## config.mk

```make
export PLATFORM = ihp-sg13g2
export DESIGN_NAME = branch_resolve
export DESIGN_NICKNAME = d
export VERILOG_FILES = /design/src/rtl/branch_resolve_pkg.sv /design/src/rtl/branch_resolve_pred_queue.sv /design/src/rtl/branch_resolve.sv
export SDC_FILE = /design/constraint.sdc
export NUM_CORES = 1
export LEC_CHECK = 0
export BUFFER_PORTS_ARGS = -buffer_cell sg13g2_buf_1
export CAP_MARGIN = 25
export CORE_MARGIN = 22
export CORE_UTILIZATION = 50
export DETAILED_ROUTE_END_ITERATION = 10
export PLACE_DENSITY = 0.77
export SLEW_MARGIN = 20
export SYNTH_ARGS = -nofsm -noshare
export SYNTH_HDL_FRONTEND = slang
export SYNTH_SLANG_ARGS = --single-unit
```

## constraint.sdc

```tcl
create_clock -name clk -period 2.7 [get_ports clk]
set_clock_uncertainty 0.2 [all_clocks]
set_input_delay 0 -clock clk [delete_from_list [all_inputs] [get_ports clk]]
set_output_delay 0 -clock clk [all_outputs]
set_load 0.05 [all_outputs]
```

## src/rtl/branch_resolve_pkg.sv

```systemverilog
// Shared types for the branch resolution slice: prediction record, FSM encoding
// and the fall-through instruction size.
package branch_resolve_pkg;

    localparam logic [31:0] INSTR_BYTES = 32'd4;

    typedef struct packed {
        logic        cond;
        logic [31:0] pc;
        logic        taken;
        logic [31:0] target;
    } pred_entry_t;

    typedef enum logic {
        RUN   = 1'b0,
        FLUSH = 1'b1
    } br_state_e;

endpackage

```

## src/rtl/branch_resolve_pred_queue.sv

```systemverilog
// pred_queue: circular FIFO of in-flight predictions with a synchronous clear
// that wins over any same-cycle push or pop.
module pred_queue
    import branch_resolve_pkg::*;
#(
    parameter int DEPTH = 4,
    localparam int PTR_W = (DEPTH > 1) ? $clog2(DEPTH) : 1,
    localparam int CNT_W = $clog2(DEPTH) + 1
) (
    input  logic              clk,
    input  logic              rst,
    input  logic              clr_i,
    input  logic              push_i,
    input  pred_entry_t       push_entry_i,
    input  logic              pop_i,
    output pred_entry_t       head_o,
    output logic [CNT_W-1:0]  count_o
);

    logic [PTR_W-1:0] wr_ptr_q;
    logic [PTR_W-1:0] rd_ptr_q;
    logic [CNT_W-1:0] count_q;
    pred_entry_t      mem_q [DEPTH];

    // NOTE: sequential state uses non-blocking assignments so every register
    // samples pre-edge values regardless of process ordering.
    always_ff @(posedge clk) begin
        if (rst) begin
            wr_ptr_q <= '0;
            rd_ptr_q <= '0;
            count_q  <= '0;
        end else if (clr_i) begin
            wr_ptr_q <= '0;
            rd_ptr_q <= '0;
            count_q  <= '0;
        end else begin
            if (push_i) wr_ptr_q <= wr_ptr_q + PTR_W'(1);
            if (pop_i)  rd_ptr_q <= rd_ptr_q + PTR_W'(1);
            case ({push_i, pop_i})
                2'b10:   count_q <= count_q + CNT_W'(1);
                2'b01:   count_q <= count_q - CNT_W'(1);
                default: count_q <= count_q;
            endcase
        end
    end

    // NOTE: the storage array has no reset; validity is carried entirely by the
    // pointers and count, so clearing it would only cost reset fan-out.
    always_ff @(posedge clk) begin
        if (push_i && !clr_i) begin
            mem_q[wr_ptr_q] <= push_entry_i;
        end
    end

    assign head_o  = mem_q[rd_ptr_q];
    assign count_o = count_q;

endmodule

```

## src/rtl/branch_resolve.sv

```systemverilog
// branch_resolve: checks resolved branches against queued predictions, raises a
// one-cycle flush on mispredict and feeds the predictor. Optional: BRANCH_STATS_EN.
module branch_resolve
    import branch_resolve_pkg::*;
#(
    parameter int DEPTH = 4
) (
    input  logic        clk,
    input  logic        rst,
    input  logic        pred_valid,
    input  logic        pred_cond,
    input  logic [31:0] pred_pc,
    input  logic        pred_taken,
    input  logic [31:0] pred_target,
    output logic        pred_ready,
    input  logic        res_valid,
    input  logic        res_taken,
    input  logic [31:0] res_target,
    output logic        upd_branch,
    output logic        upd_result,
    output logic        flush,
    output logic [31:0] redirect_pc,
    output logic        err
`ifdef BRANCH_STATS_EN
    ,
    output logic [31:0] stat_branches,
    output logic [31:0] stat_mispredicts
`endif
);

    localparam int CNT_W = $clog2(DEPTH) + 1;

    logic [CNT_W-1:0] q_count;
    pred_entry_t      head;
    pred_entry_t      push_entry;

    br_state_e   state_q, state_d;
    logic        push, pop, empty_res, mispredict;
    logic [31:0] correct_pc;

    logic        flush_q, flush_d;
    logic [31:0] redirect_q, redirect_d;
    logic        upd_branch_q, upd_branch_d;
    logic        upd_result_q, upd_result_d;
    logic        err_q, err_d;

    assign push_entry = '{cond: pred_cond, pc: pred_pc, taken: pred_taken, target: pred_target};

    pred_queue #(.DEPTH(DEPTH)) u_queue (
        .clk          (clk),
        .rst          (rst),
        .clr_i        (mispredict),
        .push_i       (push && !mispredict),
        .push_entry_i (push_entry),
        .pop_i        (pop),
        .head_o       (head),
        .count_o      (q_count)
    );

    // NOTE: every signal written here gets a default first, so no path can
    // leave one unassigned and infer a latch.
    always_comb begin
        state_d      = state_q;
        pred_ready   = (q_count != CNT_W'(DEPTH)) && (state_q == RUN);
        push         = pred_valid && pred_ready;
        pop          = res_valid && (q_count != '0) && (state_q == RUN);
        empty_res    = res_valid && (q_count == '0) && (state_q == RUN);
        mispredict   = pop && ((head.taken != res_taken) ||
                               (res_taken && (head.target != res_target)));
        correct_pc   = res_taken ? res_target : head.pc + INSTR_BYTES;
        flush_d      = mispredict;
        redirect_d   = mispredict ? correct_pc : redirect_q;
        upd_branch_d = pop && head.cond;
        upd_result_d = pop && head.cond && res_taken;
        err_d        = err_q || empty_res;

        case (state_q)
            RUN:     if (mispredict) state_d = FLUSH;
            FLUSH:   state_d = RUN;
            default: state_d = RUN;
        endcase
    end

    always_ff @(posedge clk) begin
        if (rst) begin
            state_q      <= RUN;
            flush_q      <= 1'b0;
            redirect_q   <= '0;
            upd_branch_q <= 1'b0;
            upd_result_q <= 1'b0;
            err_q        <= 1'b0;
        end else begin
            state_q      <= state_d;
            flush_q      <= flush_d;
            redirect_q   <= redirect_d;
            upd_branch_q <= upd_branch_d;
            upd_result_q <= upd_result_d;
            err_q        <= err_d;
        end
    end

    assign flush       = flush_q;
    assign redirect_pc = redirect_q;
    assign upd_branch  = upd_branch_q;
    assign upd_result  = upd_result_q;
    assign err         = err_q;

`ifdef BRANCH_STATS_EN
    logic [31:0] stat_branches_q;
    logic [31:0] stat_mispredicts_q;

    always_ff @(posedge clk) begin
        if (rst) begin
            stat_branches_q    <= '0;
            stat_mispredicts_q <= '0;
        end else begin
            if (pop)        stat_branches_q    <= stat_branches_q + 32'd1;
            if (mispredict) stat_mispredicts_q <= stat_mispredicts_q + 32'd1;
        end
    end

    assign stat_branches    = stat_branches_q;
    assign stat_mispredicts = stat_mispredicts_q;
`endif

endmodule

```

## ihp-sg13g2_excerpts/config.mk

```make
# From ihp-sg13g2/config.mk (excerpt)
# The design's config.mk overrides what is set with ?=.
export DONT_USE_CELLS += \
sg13g2_lgcp_1 \
sg13g2_sighold \
sg13g2_slgcp_1 \
sg13g2_dfrbp_2
export IO_PLACER_V ?= Metal2
export IO_PLACER_H ?= Metal3
export CORE_MARGIN ?= 17.5
export PLACE_DENSITY ?= 0.65
export MIN_ROUTING_LAYER    ?= Metal2
export MAX_ROUTING_LAYER    ?= Metal5
```

## ihp-sg13g2_excerpts/tech.lef

```lef
# From ihp-sg13g2/lef/sg13g2_tech.lef (excerpt)
LAYER Metal1
  TYPE ROUTING ;
  DIRECTION HORIZONTAL ;
  PITCH 0.42 ;
  WIDTH 0.16 ;
END Metal1
LAYER Metal2
  TYPE ROUTING ;
  DIRECTION VERTICAL ;
  PITCH 0.48 ;
  WIDTH 0.20 ;
END Metal2
LAYER Metal3
  TYPE ROUTING ;
  DIRECTION HORIZONTAL ;
  PITCH 0.42 ;
  WIDTH 0.20 ;
END Metal3
LAYER Metal4
  TYPE ROUTING ;
  DIRECTION VERTICAL ;
  PITCH 0.48 ;
  WIDTH 0.20 ;
END Metal4
LAYER Metal5
  TYPE ROUTING ;
  DIRECTION HORIZONTAL ;
  PITCH 0.42 ;
  WIDTH 0.20 ;
END Metal5
# From ihp-sg13g2/lef/sg13g2_stdcell.lef (excerpt)
SITE CoreSite
  CLASS CORE ;
  SIZE 0.48 BY 3.78 ;
END CoreSite
```

## ihp-sg13g2_excerpts/setRC.tcl

```tcl
# From ihp-sg13g2/setRC.tcl (excerpt)
# kohm/um and pF/um, for estimates until the routed wires are extracted.
set_layer_rc -layer Metal2 -resistance 2.53519E-03 -capacitance 1.69121E-04
set_layer_rc -layer Metal3 -resistance 1.54329E-03 -capacitance 1.82832E-04
set_layer_rc -layer Metal4 -resistance 6.31424E-04 -capacitance 1.66454E-04
set_layer_rc -layer Metal5 -resistance 6.84051E-04 -capacitance 8.57431E-05
set_wire_rc -signal -resistance 2.07259E-03 -capacitance 1.73072E-04
set_wire_rc -clock -resistance 2.48603E-03 -capacitance 1.44812E-04
```

## ihp-sg13g2_excerpts/cells.lib

```liberty
/* Parts of the Liberty data used for synthesis and timing (excerpt, values as in the source).
   Cells: for some kinds of gate, the type with the most instances after synthesis of the first run.
   It also covers part of the worst setup path after synthesis of the first run. Delay tables are
   given for some arcs of that path, cut to the rows and columns near its slews and loads. Where
   several tables fit an arc's edges, the slowest sets its delay; tables that set no delay on this
   path are left out. The other tables are samples, cut to their first index points. Everything else
   is left out. */
/* ihp-sg13g2/lib/sg13g2_stdcell_typ_1p20V_25C.lib */
library (sg13g2_stdcell_typ_1p20V_25C) {
  delay_model : table_lookup;
  capacitive_load_unit (1,pf);
  leakage_power_unit : "1pW";
  time_unit : "1ns";
  voltage_unit : "1V";
  nom_temperature : 25;
  nom_voltage : 1.2;
  operating_conditions (sg13g2_stdcell_typ_1p20V_25C) {
    process : 1;
    temperature : 25;
    voltage : 1.2;
  }
  lu_table_template (TIMING_DELAY_7x7ds1) {
    variable_1 : input_net_transition;
    variable_2 : total_output_net_capacitance;
  }
  power_lut_template (passive_POWER_7x1ds1) {
    variable_1 : input_transition_time;
  }
  cell (sg13g2_and4_1) {
    area : 14.5152;
    pin (X) {
      direction : "output";
      function : "(A*B*C*D)";
      timing () {
        related_pin : "D";
        timing_sense : positive_unate;
        timing_type : combinational;
        cell_rise (TIMING_DELAY_7x7ds1) {
          index_1 ("0.0186, 0.0966");
          index_2 ("0.001, 0.0234");
          values ( \
            "0.139669, 0.222515", \
            "0.167619, 0.250848" \
          );
        }
      }
    }
    pin (A) {
      direction : "input";
      capacitance : 0.00236977;
      rise_capacitance : 0.0023564;
      fall_capacitance : 0.00238314;
    }
    pin (B) {
      direction : "input";
      capacitance : 0.00249579;
      rise_capacitance : 0.00253026;
      fall_capacitance : 0.00246131;
    }
    pin (C) {
      direction : "input";
      capacitance : 0.00249119;
      rise_capacitance : 0.00253497;
      fall_capacitance : 0.00244741;
    }
    pin (D) {
      direction : "input";
      capacitance : 0.00249915;
      rise_capacitance : 0.00255237;
      fall_capacitance : 0.00244592;
    }
  }
  cell (sg13g2_buf_16) {
    area : 45.36;
    pin (X) {
      direction : "output";
      function : "A";
      timing () {
        related_pin : "A";
        timing_sense : positive_unate;
        timing_type : combinational;
        cell_rise (TIMING_DELAY_7x7ds1) {
          index_1 ("0.0186, 0.0966");
          index_2 ("0.001, 0.3744");
          values ( \
            "0.0559696, 0.129942", \
            "0.09361, 0.168776" \
          );
        }
      }
    }
    pin (A) {
      direction : "input";
      capacitance : 0.0170499;
      rise_capacitance : 0.0173358;
      fall_capacitance : 0.016764;
    }
  }
  cell (sg13g2_dfrbpq_1) {
    area : 48.9888;
    cell_leakage_power : 510.516;
    pin (Q) {
      direction : "output";
      function : "IQ";
    }
    pin (CLK) {
      direction : "input";
      capacitance : 0.00276968;
      rise_capacitance : 0.00296935;
      fall_capacitance : 0.00253673;
      internal_power () {
        rise_power (passive_POWER_7x1ds1) {
          index_1 ("0.0186, 0.0966");
          values ( \
            "0.0110468, 0.0106605" \
          );
        }
      }
    }
    pin (D) {
      direction : "input";
      capacitance : 0.00141962;
      rise_capacitance : 0.00140953;
      fall_capacitance : 0.00142972;
    }
    pin (RESET_B) {
      direction : "input";
      capacitance : 0.00508666;
      rise_capacitance : 0.00509659;
      fall_capacitance : 0.00507838;
    }
    ff (IQ,IQN) {
      clear : "RESET_B'";
      clocked_on : "CLK";
      next_state : "D";
    }
  }
  cell (sg13g2_mux2_1) {
    area : 18.144;
    cell_leakage_power : 246.339;
    pin (X) {
      direction : "output";
      function : "(!S*A0)+(S*A1)";
    }
    pin (A0) {
      direction : "input";
      capacitance : 0.00278055;
      rise_capacitance : 0.00282301;
      fall_capacitance : 0.00273808;
    }
    pin (A1) {
      direction : "input";
      capacitance : 0.00288461;
      rise_capacitance : 0.0029269;
      fall_capacitance : 0.00284232;
    }
    pin (S) {
      direction : "input";
      capacitance : 0.00505031;
      rise_capacitance : 0.00509659;
      fall_capacitance : 0.00500403;
    }
  }
  cell (sg13g2_mux4_1) {
    area : 38.1024;
    pin (X) {
      direction : "output";
      function : "(A0*(!S0*!S1))+(A1*(S0*!S1))+(A2*(!S0*S1))+(A3*(S0*S1))";
      timing () {
        related_pin : "S0";
        timing_sense : negative_unate;
        timing_type : combinational;
        when : "(A2 * !A3 * S1)";
        cell_fall (TIMING_DELAY_7x7ds1) {
          index_1 ("0.0186, 0.0966, 0.174");
          index_2 ("0.001, 0.0234");
          values ( \
            "0.194835, 0.275779", \
            "0.234428, 0.315231", \
            "0.259685, 0.3404" \
          );
        }
      }
    }
    pin (A0) {
      direction : "input";
      capacitance : 0.0027824;
      rise_capacitance : 0.00282588;
      fall_capacitance : 0.00273892;
    }
    pin (A1) {
      direction : "input";
      capacitance : 0.00275974;
      rise_capacitance : 0.00280055;
      fall_capacitance : 0.00271894;
    }
    pin (A2) {
      direction : "input";
      capacitance : 0.00278105;
      rise_capacitance : 0.0028228;
      fall_capacitance : 0.0027393;
    }
    pin (A3) {
      direction : "input";
      capacitance : 0.00284281;
      rise_capacitance : 0.00288339;
      fall_capacitance : 0.00280222;
    }
    pin (S0) {
      direction : "input";
      capacitance : 0.00824878;
      rise_capacitance : 0.00983066;
      fall_capacitance : 0.0066669;
    }
    pin (S1) {
      direction : "input";
      capacitance : 0.00501805;
      rise_capacitance : 0.0050733;
      fall_capacitance : 0.0049628;
    }
  }
  cell (sg13g2_nand2_1) {
    area : 7.2576;
    cell_leakage_power : 81.2456;
    pin (Y) {
      direction : "output";
      function : "!(A*B)";
    }
    pin (A) {
      direction : "input";
      capacitance : 0.00288593;
      rise_capacitance : 0.00292764;
      fall_capacitance : 0.00284422;
    }
    pin (B) {
      direction : "input";
      capacitance : 0.00297812;
      rise_capacitance : 0.00309603;
      fall_capacitance : 0.0028602;
    }
  }
  cell (sg13g2_nand4_1) {
    area : 10.8864;
    pin (Y) {
      direction : "output";
      function : "!(A*B*C*D)";
      timing () {
        related_pin : "C";
        timing_sense : negative_unate;
        timing_type : combinational;
        cell_fall (TIMING_DELAY_7x7ds1) {
          index_1 ("0.0966, 0.174, 0.3294");
          index_2 ("0.001, 0.0234");
          values ( \
            "0.10484, 0.287102", \
            "0.122763, 0.31317", \
            "0.149237, 0.359991" \
          );
        }
      }
    }
    pin (A) {
      direction : "input";
      capacitance : 0.00287103;
      rise_capacitance : 0.00290247;
      fall_capacitance : 0.00283958;
    }
    pin (B) {
      direction : "input";
      capacitance : 0.00301034;
      rise_capacitance : 0.00310698;
      fall_capacitance : 0.00291369;
    }
    pin (C) {
      direction : "input";
      capacitance : 0.00302907;
      rise_capacitance : 0.00313842;
      fall_capacitance : 0.00291972;
    }
    pin (D) {
      direction : "input";
      capacitance : 0.00299934;
      rise_capacitance : 0.00312127;
      fall_capacitance : 0.00287742;
    }
  }
  cell (sg13g2_xor2_1) {
    area : 14.5152;
    pin (X) {
      direction : "output";
      function : "(A^B)";
      timing () {
        related_pin : "B";
        timing_sense : positive_unate;
        timing_type : combinational;
        when : "!A";
        cell_fall (TIMING_DELAY_7x7ds1) {
          index_1 ("0.0186, 0.0966");
          index_2 ("0.001, 0.0234");
          values ( \
            "0.0809645, 0.141876", \
            "0.112178, 0.174534" \
          );
        }
      }
    }
    pin (A) {
      direction : "input";
      capacitance : 0.00574527;
      rise_capacitance : 0.00581365;
      fall_capacitance : 0.00567688;
    }
    pin (B) {
      direction : "input";
      capacitance : 0.00513561;
      rise_capacitance : 0.00521677;
      fall_capacitance : 0.00505445;
    }
  }
}
```

======== Cells and area after synthesis of the first run, for the excerpt's cell types ========
cells by type
  cell              count  area of all instances (um2)
  dfrbpq_1          310    15186.5
  mux2_1            295    5352.5
  nand2_1           64     464.5
  mux4_1            56     2133.7
  xor2_1            36     522.5
  nand4_1           15     163.3
  buf_16            8      362.9
  and4_1            5      72.6
  other types (26)  318    3481.7
  all cells         1107   27740.2

======== Worst setup path after synthesis of the first run, arc by arc ========
Ideal clock, no wire load.
start of the path
  path kind ............................... flip-flop to flip-flop
  clock arrival at the launching flip-flop .. 0.0000 ns
arc by arc
  cell      timing arc  transitions   input transition (ns)  load (pF)  arc delay (ns)
  dfrbpq_1  CLK -> Q    rise -> rise  0.0000                 0.0087     0.1698
  buf_8     A -> X      rise -> rise  0.0467                 0.0543     0.0905
  buf_16    A -> X      rise -> rise  0.0412                 0.0931     0.0852
  buf_8     A -> X      rise -> rise  0.0377                 0.0840     0.0977
  mux4_1    S0 -> X     rise -> fall  0.0551                 0.0050     0.2280
  xor2_1    B -> X      fall -> fall  0.0448                 0.0027     0.0962
  nor4_1    D -> Y      fall -> rise  0.0421                 0.0031     0.1044
  nand4_1   C -> Y      rise -> fall  0.1174                 0.0058     0.1488
  o21ai_1   A1 -> Y     fall -> rise  0.1066                 0.0027     0.1098
  buf_2     A -> X      rise -> rise  0.0755                 0.0175     0.1089
  and4_1    D -> X      rise -> rise  0.0489                 0.0087     0.1791
  buf_8     A -> X      rise -> rise  0.0610                 0.0348     0.0898
  buf_16    A -> X      rise -> rise  0.0325                 0.0999     0.0823
  buf_16    A -> X      rise -> rise  0.0390                 0.0510     0.0758
  mux2_1    S -> X      rise -> fall  0.0275                 0.0014     0.1437
at the end point
  data arrival time ....................... 1.8100 ns
  required time ........................... 2.3783 ns
  path slack .............................. 0.5683 ns

==> flow_summary.rst, run 1 <==
.. list-table::
   :header-rows: 1

   * - Metric
     - Value
   * - Cell count after synthesis
     - approximately 1100
   * - Total of flip-flops plus latches after synthesis
     - 310
   * - Antenna violations before repair
     - 0
   * - Detail Route Antenna Nets
     - 0
   * - Fraction of final layout cells sized beyond drive strength 1
     - 7.24%
   * - N_diodes
     - 0
   * - Die area
     - about 78000 um2
   * - Half-perimeter wire length after placement
     - about 43000 um
   * - Largest net degree at the start of global routing
     - 9
   * - Main combinational cell family by area after synthesis
     - multiplexers
   * - H-tree depth
     - 3
   * - Number of distinct library cell variants in the gate-level netlist after synthesis
     - 34
   * - Final worst-path cycle share
     - around 95%
   * - Synthesized-area fraction occupied by ao, oa, aoi and oai cells
     - roughly 2.7%
   * - Length of the first detailed-routing pass in iterations
     - 4
   * - IR Drop Worst-Case VDD
     - 6.51 mV
   * - Arr. time, crit path
     - about 2.6 ns
   * - Average size of a mapped cell
     - roughly 25 um2
   * - Fraction of synthesized area in multiplexers
     - 27.0%
   * - Clock-pin slew on the worst setup and hold paths
     - about 0.030 ns
   * - Core area
     - ~55000 um2
   * - Placer Congestion
     - 0.536
   * - DRC errors left
     - 0
   * - Slew Limit Headroom
     - 88.3%
   * - Final number of max-transition violations
     - 0
   * - Worst-path fanout max
     - 8
   * - Maximum number of buffers from clock root to sink
     - 3
   * - Final wirelength
     - around 56000 um
   * - Yosys Warn Count
     - 1
   * - Clock tree from TritonCTS
     - done
   * - Sum of overflow across all layers after global routing
     - 0
   * - GRT Overall Usage
     - 9.29%
   * - Die height
     - 280 um
   * - Simple-gate portion of the synthesized area
     - under 10%
   * - Worst setup SP type
     - register
   * - RSZ-0062 raised after global routing
     - false
   * - Type of the worst setup path
     - reg -> reg
   * - Clock insertion delay at the later pin of the skew report
     - approximately 0.31 ns
   * - Run status
     - complete, no violations
   * - Setup violators final
     - 0
   * - Xor and xnor area share after synthesis
     - 3.30%
   * - Final hold violation count
     - 0
   * - Max frequency
     - ~400 MHz
   * - Data required, critical path
     - 2.70 ns
   * - Via density
     - 5.66
   * - DR WL/cell
     - between 30 and 40 um
   * - Worst min-delay path category
     - in -> reg
   * - Clock net sink count
     - 310
   * - Post-route total power
     - approximately 0.018 W
   * - Number of global-route vias before repair
     - ~11000
   * - Dominant cell type by area after synthesis
     - sg13g2_dfrbpq_1
   * - Number of buffers inserted by port buffering
     - ~140
   * - Pleak
     - 1530 nW
   * - Area growth, synth to finish
     - 25.9%
   * - Cell Area, Synth
     - ~28000 um2
   * - Register area share after synthesis
     - 54.7%
   * - # IOs
     - 140
   * - Root Driver
     - sg13g2_buf_8
   * - Startpoint of the worst hold path
     - pred_pc[26]
   * - Total power divided by cell area
     - 525 nW/um2
   * - Die Wd
     - approximately 280 um
   * - Dominant cells by area after synthesis
     - sg13g2_dfrbpq_1, sg13g2_mux2_1, sg13g2_mux4_1
   * - Number of DRC violations after detailed-routing iteration 0
     - approximately 400
   * - Number of nets in the final layout
     - 1857
   * - Via Count
     - a little under 10000
   * - Number of max-fanout violations in the final report
     - 0
   * - Slew of the pin with the lowest slew margin
     - a little under 0.3 ns
   * - Post-route minimum period
     - about 2.6 ns
   * - Number of buffers inserted during clock tree synthesis
     - 48
   * - Total number of tap cells
     - 0
   * - Number of rows in the core area
     - just over 60
   * - Share of the synthesized area in the top cell type
     - 54.7%
   * - Kind of end point of the critical path
     - register
   * - Fill cell total of the finished layout
     - roughly 2600
   * - Utilization of the core after routing
     - between 60% and 70%
   * - Max-Cap Viols
     - 0
   * - Initial Utilization
     - around half
   * - Wire length of the first global-routing pass
     - 82600 um
-- flip-flops by register name, indices dropped and copies added (netlist names), named ones only --
register,flops
flush,1
u_queue.count_o,3
u_queue.rd_ptr_q,2
u_queue.wr_ptr_q,2
state_q,1
upd_result,1
redirect_pc,32
upd_branch,1
err,1
u_queue.mem_q,264
-- per-layer routing --
layer / wire, um / share of wire, % / up-vias / global-route usage [%]
Metal5: 19 / 0.034 / - / 0
Metal2: 29200 / 52 / 4522 / 22.4
Metal4: 930 / 1.7 / 5 / 0.178
Metal3: 25500 / 46 / 138 / 15.3
Metal1: - / - / 5262 / -
-- per-stage QoR --
step	instances	hold slack [ns]	worst slack, ns	cell area [um2]	TNS, ns
floorplan	1416	-0.0709	0.568	30000	0
global placement	1592	0.0322	-0.0978	31100	-5.39
detailed placement	1593	0.0364	-0.350	31100	-15.28
CTS	1749	0.0739	0.0235	34800	0
global route	1754	0.0626	0.000697	34900	0
finish	1754	0.0953	0.126	34900	0
-- synthesized netlist by cell type --
cell,instances
sg13g2_nor4_2,3
sg13g2_and3_1,6
sg13g2_mux4_1,56
sg13g2_or2_1,8
sg13g2_nor2_1,27
sg13g2_a21o_1,2
sg13g2_nand2b_1,31
sg13g2_buf_8,30
sg13g2_tiehi,1
sg13g2_o21ai_1,37
sg13g2_a221oi_1,3
sg13g2_or4_1,1
sg13g2_inv_1,13
sg13g2_and2_1,8
sg13g2_a21oi_1,34
sg13g2_nor4_1,1
sg13g2_mux2_1,295
sg13g2_a22oi_1,4
sg13g2_nand2_2,1
sg13g2_buf_2,13
sg13g2_nand4_1,15
sg13g2_nand2_1,64
sg13g2_xnor2_1,27
sg13g2_nor2b_1,12
sg13g2_dfrbpq_1,310
sg13g2_nor3_1,6
sg13g2_buf_16,8
sg13g2_nand3_1,22
sg13g2_and4_1,5
sg13g2_inv_2,1
sg13g2_buf_4,8
sg13g2_nand3b_1,1
sg13g2_buf_1,18
sg13g2_xor2_1,36
-- area by class of cell --
class                           count  area (um2)  share of cell area, %
Clock inverter                      1        7.26                 0.0208
Sequential cell                   310       15200                   43.5
Multi-Input combinational cell    705       11000                   31.6
Tie cell                          310        2250                   6.44
Clock buffer                       49        2030                   5.80
Inverter                           14        78.0                  0.223
Timing Repair Buffer              365        4330                   12.4
-- critical path, stage by stage (launching register included) --
cell and delay [ns]:
sg13g2_dfrbpq_1 0.25, sg13g2_buf_2 0.16, sg13g2_mux2_1 0.19, sg13g2_xnor2_1 0.11
sg13g2_nand4_1 0.16, sg13g2_a221oi_1 0.22, sg13g2_nand4_1 0.21, sg13g2_o21ai_1 0.13
sg13g2_buf_2 0.12, sg13g2_buf_1 0.08, sg13g2_and2_1 0.13, sg13g2_buf_8 0.13
sg13g2_buf_8 0.08, sg13g2_buf_4 0.13, sg13g2_mux2_1 0.18
-- where the power goes --
| part | switching (W) | total [W] | internal (W) |
|---|---|---|---|
| sequential | 0.000742 | 0.00970 | 0.00896 |
| clock | 0.00132 | 0.00371 | 0.00239 |
| combinational | 0.00208 | 0.00492 | 0.00285 |
-- timing repair --
| item | in CTS | in global routing |
|---|---|---|
| gates cloned | 0 | 0 |
| endpoints found under the setup margin | 245 | 186 |
| pin swaps | 1 | 4 |
| gates resized for setup | 4 | 16 |
| setup buffers | 2 | 5 |
| hold buffers | 104 | 0 |
| endpoints found under the hold margin | 306 | 0 |
-- cells by family after synthesis --
| family | Yosys count |
|---|---|
| muxes | 351 |
| and+or+nand+nor | 211 |
| other | 1 |
| xor gates and xnor gates | 63 |
| buffers and inverters | 91 |
| AOI/OAI and AO/OA | 80 |
| DFF | 310 |
-- worst paths after layout --
kind	endpoint	slack (ns)	cells past startpoint
max	u_queue.mem_q[1][49]	0.13	14
min	u_queue.mem_q[3][59]	0.1	3
max reg2reg	u_queue.mem_q[1][49]	0.13	14
min reg2reg	redirect_pc[7]	0.1	2
-- cell usage in the layout (no fill, tap or decap), drive strengths merged, types with 22 or more instances in the layout --
master / instances
a21oi: 34
o21ai: 37
tiehi: 310
buf: 310
dfrbpq: 310
nand3: 22
nand2b: 31
mux4: 56
dlygate4sd3: 104
xor2: 36
nor2: 27
nand2: 65
mux2: 295
xnor2: 27
No activity file was read; power rests on OpenSTA's default activity.
==> run 2: changes to the inputs <==
- CTS_BUF_LIST: default -> sg13g2_buf_8
- REMOVE_ABC_BUFFERS: default -> 1
==> run 2 against run 1 <==
  * First-iteration DRC count is 39% higher
  * Routed wire length increased by 0.30%
  * Design area shrank 1.4%
  * Largest power group unchanged
  * Combinational power rose by 4.7%
  * Die area did not move
  * Total power decreased by 5.5%
  * Worst hold slack better by 0.0024 ns
  * Register-to-register slack barely moved
  * Clock power shrank 33%
  * Utilization fell by 0.87 points
  * Global-route usage increased by 0.052 points
==> flow_summary.rst, run 2 (same netlist as run 1, synthesis figures left out) <==
.. list-table::
   :header-rows: 1

   * - Metric
     - Value
   * - Slew of the pin with the lowest slew margin
     - 0.260 ns (-0.0337 ns)
   * - Root Driver
     - sg13g2_buf_8
   * - GRT Overall Usage
     - 9.34% (+0.052 points)
   * - Post-route minimum period
     - 2.58 ns (+0.00464 ns)
   * - Max-Cap Viols
     - 0 (unchanged)
   * - Metal4 track demand over resource
     - 0.474% (+0.30 points)
   * - Setup violators final
     - 0 (unchanged)
   * - Number of buffers inserted during clock tree synthesis
     - 48 (unchanged)
   * - GR Layer Usage Metal3
     - 14.7% (-0.64 points)
   * - Most used cells in the layout excluding fill and tap cells
     - sg13g2_tiehi, sg13g2_dfrbpq_1, sg13g2_mux2_1, sg13g2_buf_1, sg13g2_dlygate4sd3_1
   * - Busiest grt layer
     - Metal2
   * - Run status
     - complete, no violations
   * - Total number of tap cells
     - 0 (unchanged)
   * - Maximum number of buffers from clock root to sink
     - 3 (unchanged)
   * - Cell with the largest stage delay on the worst path
     - sg13g2_mux4_1
   * - Total power divided by cell area
     - 503 nW/um2 (-4.2%)
   * - Number of DRC violations after detailed-routing iteration 0
     - 558 (+39%)
   * - Switching power
     - 0.00404 W (-2.4%)
   * - Detail Route Antenna Nets
     - 0 (unchanged)
   * - Cell type with the highest occurrence count on the critical path
     - sg13g2_buf_8
   * - Clock-pin slew on the worst setup and hold paths
     - 0.03 ns (about the same)
   * - Net switching share of the total power
     - 23.3% (+0.76 points)
   * - Length of the first detailed-routing pass in iterations
     - 4 (unchanged)
   * - Max frequency
     - 388 MHz (-0.18%)
   * - Die Wd
     - 280 um (unchanged)
   * - Clock net sink count
     - 310 (unchanged)
   * - Worst hold stages
     - 2 (-1)
   * - Largest reg by FF count
     - u_queue.mem_q
   * - H-tree depth
     - 3 (unchanged)
   * - Worst min-delay path category
     - reg -> reg
   * - Worst slack at placement
     - 0.0188 ns (+0.369 ns)
   * - # IOs
     - 140 (unchanged)
   * - Data required, critical path
     - 2.66 ns (-0.04 ns)
   * - Final worst-path cycle share
     - 95.5% (+0.17 points)
   * - N_diodes
     - 0 (unchanged)
   * - Share of power burned in combinational logic
     - 29.7% (+2.8 points)
   * - Clock insertion delay at the later pin of the skew report
     - 0.30 ns (about the same)
   * - Placer Congestion
     - 0.505 (-5.7%)
   * - Power share of the sequential group
     - 56.0% (+3.1 points)
   * - Fraction of final layout cells sized beyond drive strength 1
     - 7.64% (+0.40 points)
   * - Die area
     - 78100 um2 (unchanged)
   * - Wire length of the first global-routing pass
     - 83300 um (+0.91%)
   * - DRC errors left
     - 0 (unchanged)
   * - Number of max-fanout violations in the final report
     - 0 (unchanged)
   * - Number of global-route vias before repair
     - 11000 (+0.57%)
   * - Most frequent standard cell in the layout excluding fill and tap cells
     - sg13g2_tiehi
   * - Placed Cells incl. Taps
     - 1604 (+0.69%)
   * - Initial Utilization
     - 50.3% (unchanged)
   * - Number of nets in the final layout
     - 1884 (+1.5%)
   * - Category of cells accounting for the largest share of critical-path delay
     - simple AND/OR/NAND/NOR gates
   * - Final hold violation count
     - 0 (unchanged)
   * - Cell breakdown of the critical path
     - buf_8 -> buf_8 -> buf_8 -> mux4_1 -> nand2b_1 -> and4_1 -> and4_1 -> nand4_1 -> o21ai_1 -> buf_2 -> and4_2 -> buf_8 -> buf_8 -> mux2_1
   * - Final setup margin
     - 0.121 ns (-0.00464 ns)
   * - Clock tree from TritonCTS
     - done
   * - Via Count
     - 10100 (+2.2%)
   * - Worst-path fanout max
     - 8 (unchanged)
   * - Worst Reg2Reg Path Length in Cells
     - 14 (unchanged)
   * - Slew Limit Headroom
     - 89.6% (+1.3 points)
   * - Area of the multi-input gates
     - 11000 um2 (about the same)
   * - Internal power contribution
     - 0.0133 W (-6.5%)
   * - DR WL/cell
     - 31.3 um (-1.2%)
   * - Antenna violations before repair
     - 0 (unchanged)
   * - IR Drop Worst-Case VDD
     - 10.5 mV (+61%)
   * - Final number of max-transition violations
     - 0 (unchanged)
   * - Via density
     - 5.70 (+0.63%)
   * - Largest net degree at the start of global routing
     - 9 (unchanged)
   * - Pleak
     - 1550 nW (+1.2%)
   * - Sum of overflow across all layers after global routing
     - 0 (unchanged)
   * - Worst setup SP type
     - register
   * - Die height
     - 280 um (unchanged)
   * - Area growth, synth to finish
     - 24.2%
   * - Type of the worst setup path
     - reg -> reg
   * - Kind of end point of the critical path
     - register
   * - Final wirelength
     - 55800 um (+0.30%)
   * - Grt Metal2 use
     - 23.1% (+0.76 points)
   * - Final Instance Count excl. Fillers
     - 1781 (+1.5%)
   * - Number of buffers inserted by port buffering
     - 139 (unchanged)
   * - Relative contribution of the clock network to total power
     - 14.3% (-5.9 points)
   * - Number of rows in the core area
     - 62 (unchanged)
   * - Fill cell total of the finished layout
     - 2569 (+0.27%)
   * - Arr. time, crit path
     - 2.54 ns (-0.03 ns)
   * - Sequential cell area
     - 15200 um2 (about the same)
   * - Delay of the slowest critical-path stage
     - 0.23 ns (-0.02 ns)
   * - Max FFs per register
     - 264 (unchanged)
   * - Cell depth of the worst setup path
     - 14 (unchanged)
   * - Half-perimeter wire length after placement
     - 43500 um (+1.2%)
   * - Sum of buffers and inverters on the critical path
     - 6 (unchanged)
   * - Core area
     - 55100 um2 (unchanged)
==> run 2: final cells by class <==
class | count | share of cell area [%]
Timing Repair Buffer | 392 | 13.7
Multi-Input combinational cell | 705 | 32.1
Clock buffer | 49 | 3.36
Inverter | 14 | 0.227
Tie cell | 310 | 6.53
Clock inverter | 1 | 0.0211
Sequential cell | 310 | 44.1
==> run 2: path summary, 6_finish.rpt <==
check / from / end / slack (ns)
worst min-delay path: redirect_pc[2] / redirect_pc[2] / 0.1
worst min register to register: redirect_pc[2] / redirect_pc[2] / 0.1
worst max-delay path: register / u_queue.mem_q[3][61] / 0.12
worst max register to register: register / u_queue.mem_q[3][61] / 0.12
==> run 2: routing by layer <==
layer | share of wire (%) | wire length (um)
Metal2 | 53 | 29800
Metal3 | 43 | 24200
Metal4 | 3.4 | 1880
Metal5 | 0.013 | 7
==> run 2: through the flow <==
| step | utilization [%] | TNS (ns) | instance area, um2 | hold slack [ns] | total power, W |
|---|---|---|---|---|---|
| after floorplan | - | -1000.02 | 28500 | -0.147 | 0.0134 |
| after global placement | 56.9 | 0 | 31400 | 0.0338 | 0.0145 |
| after detailed placement | 56.9 | 0 | 31400 | 0.0353 | 0.0146 |
| after CTS | 62.1 | 0 | 34200 | 0.0965 | 0.0172 |
| after global routing | 62.5 | -0.0239 | 34400 | 0.0899 | 0.0180 |
| final | 62.5 | 0 | 34400 | 0.0976 | 0.0173 |
==> run 2: worst reg2reg max path: stages, from the launching register on <==
cell and delay (ns):
sg13g2_dfrbpq_2 0.20, sg13g2_buf_8 0.11, sg13g2_buf_8 0.11, sg13g2_buf_8 0.12
sg13g2_mux4_1 0.23, sg13g2_nand2b_1 0.04, sg13g2_and4_1 0.18, sg13g2_and4_1 0.17
sg13g2_nand4_1 0.18, sg13g2_o21ai_1 0.17, sg13g2_buf_2 0.15, sg13g2_and4_2 0.22
sg13g2_buf_8 0.12, sg13g2_buf_8 0.10, sg13g2_mux2_1 0.16
==> run 2: power by group through the flow <==
stage / combinational, W / sequential (W) / clock [W]
2_1_floorplan: 0.00364 / 0.00972 / 0
3_3_place_gp: 0.00478 / 0.00968 / 0
3_5_place_dp: 0.00489 / 0.00976 / 0
4_1_cts: 0.00502 / 0.00970 / 0.00248
5_1_grt: 0.00551 / 0.00985 / 0.00265
6_report: 0.00515 / 0.00970 / 0.00247
==> run 2: what timing repair did <==
item / in CTS / in global routing
setup endpoints to repair: 0 / 281
gates resized for setup: 0 / 19
hold buffers: 103 / 0
setup buffers: 0 / 24
hold endpoints to repair: 307 / 0
==> run 3: changes to the inputs <==
- SYNTH_HIERARCHICAL: default -> 1
==> run 3 against run 2 <==
  * Combinational power increased by 15%
  * Synthesized cell count decreased by 3.5%
  * Register-to-register slack got worse by 0.096 ns
  * Global-route usage decreased by 0.27 points
  * Clock power about the same
  * Sequential power about the same
  * Worst hold slack got worse by 0.072 ns
  * Die area decreased by 1.2%
  * Sequential cell count unchanged
  * Maximum frequency decreased by 3.6%
  * Utilization increased by 3.4 points
  * Worst setup slack got worse by 0.096 ns
==> flow_summary.rst, run 3 <==
.. list-table::
   :header-rows: 1

   * - Metric
     - Value
   * - Slew of the pin with the lowest slew margin
     - 0.463 ns (+0.203 ns)
   * - Clock insertion delay at the later pin of the skew report
     - 0.29 ns (about the same)
   * - H-tree depth
     - 3 (unchanged)
   * - Number of global-route vias before repair
     - 10900 (-1.4%)
   * - Largest net degree at the start of global routing
     - 9 (unchanged)
   * - Fraction of final layout cells sized beyond drive strength 1
     - 8.75% (+1.1 points)
   * - Most used cells in the layout excluding fill and tap cells
     - sg13g2_tiehi, sg13g2_dfrbpq_1, sg13g2_mux2_1, sg13g2_buf_1, sg13g2_dlygate4sd3_1
   * - R2r setup slk
     - 0.02 ns (-0.10 ns)
   * - Cell Area, Synth
     - 27300 um2 (-1.5%)
   * - Placer Congestion
     - 0.520 (+2.8%)
   * - Kind of end point of the critical path
     - register
   * - Total number of tap cells
     - 0 (unchanged)
   * - Dominant cell type by area after synthesis
     - sg13g2_dfrbpq_1
   * - Dominant cells by area after synthesis
     - sg13g2_dfrbpq_1, sg13g2_mux2_1, sg13g2_mux4_1
   * - Initial Utilization
     - 50.8% (+0.48 points)
   * - Worst min-delay path category
     - in -> reg
   * - Worst-path fanout max
     - 8 (unchanged)
   * - Sequential cell area
     - 15200 um2 (about the same)
   * - Type of the worst setup path
     - reg -> reg
   * - Fill cell total of the finished layout
     - 2357 (-8.3%)
   * - Cell count after synthesis
     - 1068 (-3.5%)
   * - Final hold violation count
     - 0 (unchanged)
   * - Share of the synthesized area in the top cell type
     - 55.6% (+0.82 points)
   * - Most frequent cells after synthesis
     - sg13g2_dfrbpq_1, sg13g2_mux2_1, sg13g2_mux4_1
   * - Number of rows in the core area
     - 61 (-1.6%)
   * - Final worst-path cycle share
     - 99.1% (+3.6 points)
   * - Clock tree from TritonCTS
     - done
   * - Area of the multi-input gates
     - 10900 um2 (-1.2%)
   * - Length of the first detailed-routing pass in iterations
     - 5 (+1)
   * - DR WL/cell
     - 31.2 um (-0.43%)
   * - Antenna violations before repair
     - 0 (unchanged)
   * - Total power divided by cell area
     - 512 nW/um2 (+1.9%)
   * - Post-route cell area
     - 35400 um2 (+2.8%)
   * - Die height
     - 278 um (-0.63%)
   * - Number of DRC violations after detailed-routing iteration 0
     - 395 (-29%)
   * - Most instantiated library cell after synthesis
     - sg13g2_dfrbpq_1
   * - Number of distinct library cell variants in the gate-level netlist after synthesis
     - 33 (-2.9%)
   * - Via Count
     - 9996 (-1.4%)
   * - Number of nets in the final layout
     - 1862 (-1.2%)
   * - Most frequent standard cell in the layout excluding fill and tap cells
     - sg13g2_tiehi
   * - N_diodes
     - 0 (unchanged)
   * - Area growth, synth to finish
     - 29.6%
   * - Final number of max-transition violations
     - 0 (unchanged)
   * - Yosys Warn Count
     - 4 (+3)
   * - Placement-stage cell area
     - 31800 um2 (+1.3%)
   * - Die Wd
     - 278 um (-0.63%)
   * - Maximum number of buffers from clock root to sink
     - 3 (unchanged)
   * - Average size of a mapped cell
     - 25.6 um2 (+2.1%)
   * - RSZ-0062 raised after global routing
     - true
   * - Final setup margin
     - 0.0250 ns (-0.0962 ns)
   * - GRT Overall Usage
     - 9.07% (-0.27 points)
   * - Clock net sink count
     - 310 (unchanged)
   * - IR Drop Worst-Case VDD
     - 8.59 mV (-18%)
   * - Run status
     - complete, no violations
   * - Detail Route Antenna Nets
     - 0 (unchanged)
   * - # IOs
     - 140 (unchanged)
   * - Core area
     - 53800 um2 (-2.4%)
   * - Slew Limit Headroom
     - 81.5% (-8.1 points)
   * - Number of buffers inserted by port buffering
     - 139 (unchanged)
   * - Wire length of the first global-routing pass
     - 81000 um (-2.8%)
   * - DRC errors left
     - 0 (unchanged)
   * - Largest reg by FF count
     - u_queue/mem_q
   * - Post-route minimum period
     - 2.68 ns (+0.0962 ns)
   * - Max frequency
     - 374 MHz (-3.6%)
   * - Total of flip-flops plus latches after synthesis
     - 310 (unchanged)
   * - Die area
     - 77200 um2 (-1.2%)
   * - Max-Cap Viols
     - 0 (unchanged)
   * - Final wirelength
     - 54900 um (-1.7%)
   * - Pleak
     - 1450 nW (-6.6%)
   * - Register area share after synthesis
     - 55.6% (+0.82 points)
   * - Flip-flop cell with the highest count after synthesis
     - sg13g2_dfrbpq_1
   * - Clock-pin slew on the worst setup and hold paths
     - 0.03 ns (about the same)
   * - Max FFs per register
     - 264 (unchanged)
   * - Half-perimeter wire length after placement
     - 41900 um (-3.7%)
   * - Number of max-fanout violations in the final report
     - 0 (unchanged)
   * - Data required, critical path
     - 2.66 ns (about the same)
   * - Root Driver
     - sg13g2_buf_8
   * - Setup violators final
     - 0 (unchanged)
   * - Arr. time, crit path
     - 2.64 ns (+0.10 ns)
   * - Worst slack at placement
     - -0.0196 ns (-0.0385 ns)
   * - Sum of overflow across all layers after global routing
     - 0 (unchanged)
   * - Number of buffers inserted during clock tree synthesis
     - 48 (unchanged)
   * - Via density
     - 5.68 (-0.22%)
   * - Worst setup SP type
     - register
run 3: what timing repair did:
| action | CTS | global route |
|---|---|---|
| cloned | 0 | 0 |
| endpoints found under the hold margin | 305 | 0 |
| endpoints found under the setup margin | 118 | 283 |
| pin swaps | 2 | 11 |
| gates resized for setup | 1 | 53 |
| setup buffers | 1 | 20 |
| hold buffers | 100 | 0 |
run 3: final timing paths:
path / start / end / depth (start not counted)
setup / recovery: register / u_queue/mem_q[3][35] / 15
hold / removal: pred_valid / u_queue/wr_ptr_q[0] / 5
setup reg to reg: register / u_queue/mem_q[3][35] / 15
hold reg to reg: err / err / 2
run 3: metal layers:
layer	wire [um]	global-route usage, %
Metal5	0	0
Metal4	905	0.257
Metal2	28800	21.2
Metal3	25200	15.4
run 3: where the power goes:
group          internal (W)  switching [W]
registers           0.00900       0.000731
logic               0.00361        0.00234
clock network       0.00134        0.00114
total                0.0139        0.00421
run 3: logic make-up after synthesis:
logic type                synth area share (%)
xor gates and xnor gates                  3.19
buffers and inverters                     4.45
AOI/OAI and AO/OA                         2.97
and+or+nand+nor                           6.19
DFF                                       55.6
muxes                                     27.6
other                                   0.0531
run 3: worst max-delay path: stages (launching register included):
cell,delay (ns)
sg13g2_dfrbpq_2,0.23
sg13g2_buf_8,0.10
sg13g2_buf_16,0.07
sg13g2_mux4_1,0.24
sg13g2_xnor2_1,0.11
sg13g2_nand4_1,0.16
sg13g2_buf_2,0.13
sg13g2_nor4_2,0.19
sg13g2_nand3_1,0.16
sg13g2_nand2_2,0.08
sg13g2_and3_1,0.15
sg13g2_nand2b_2,0.11
sg13g2_nor3_2,0.17
sg13g2_buf_8,0.17
sg13g2_buf_16,0.10
sg13g2_mux2_1,0.16
run 3: stage by stage:
stage / total power (W) / util [%] / cells / TNS, ns / hold slack [ns]
4_1_cts: 0.0178 / 64.3 / 1739 / 0 / 0.00590
3_5_place_dp: 0.0152 / 59.1 / 1588 / -0.290 / 0.0358
3_3_place_gp: 0.0151 / 59.1 / 1588 / 0 / 0.0325
2_1_floorplan: 0.0138 / - / 1295 / -1031.98 / -0.147
6_report: 0.0182 / 65.9 / 1759 / 0 / 0.0253
5_1_grt: 0.0189 / 65.9 / 1759 / -15.51 / 0.0294
run 3: area by class of cell:
| cell class | instances | share of cell area, % |
|---|---|---|
| Inverter | 14 | 0.215 |
| Clock buffer | 49 | 3.26 |
| Timing Repair Buffer | 414 | 16.5 |
| Sequential cell | 310 | 42.9 |
| Multi-Input combinational cell | 661 | 30.8 |
| Clock inverter | 1 | 0.0205 |
| Tie cell | 310 | 6.35 |
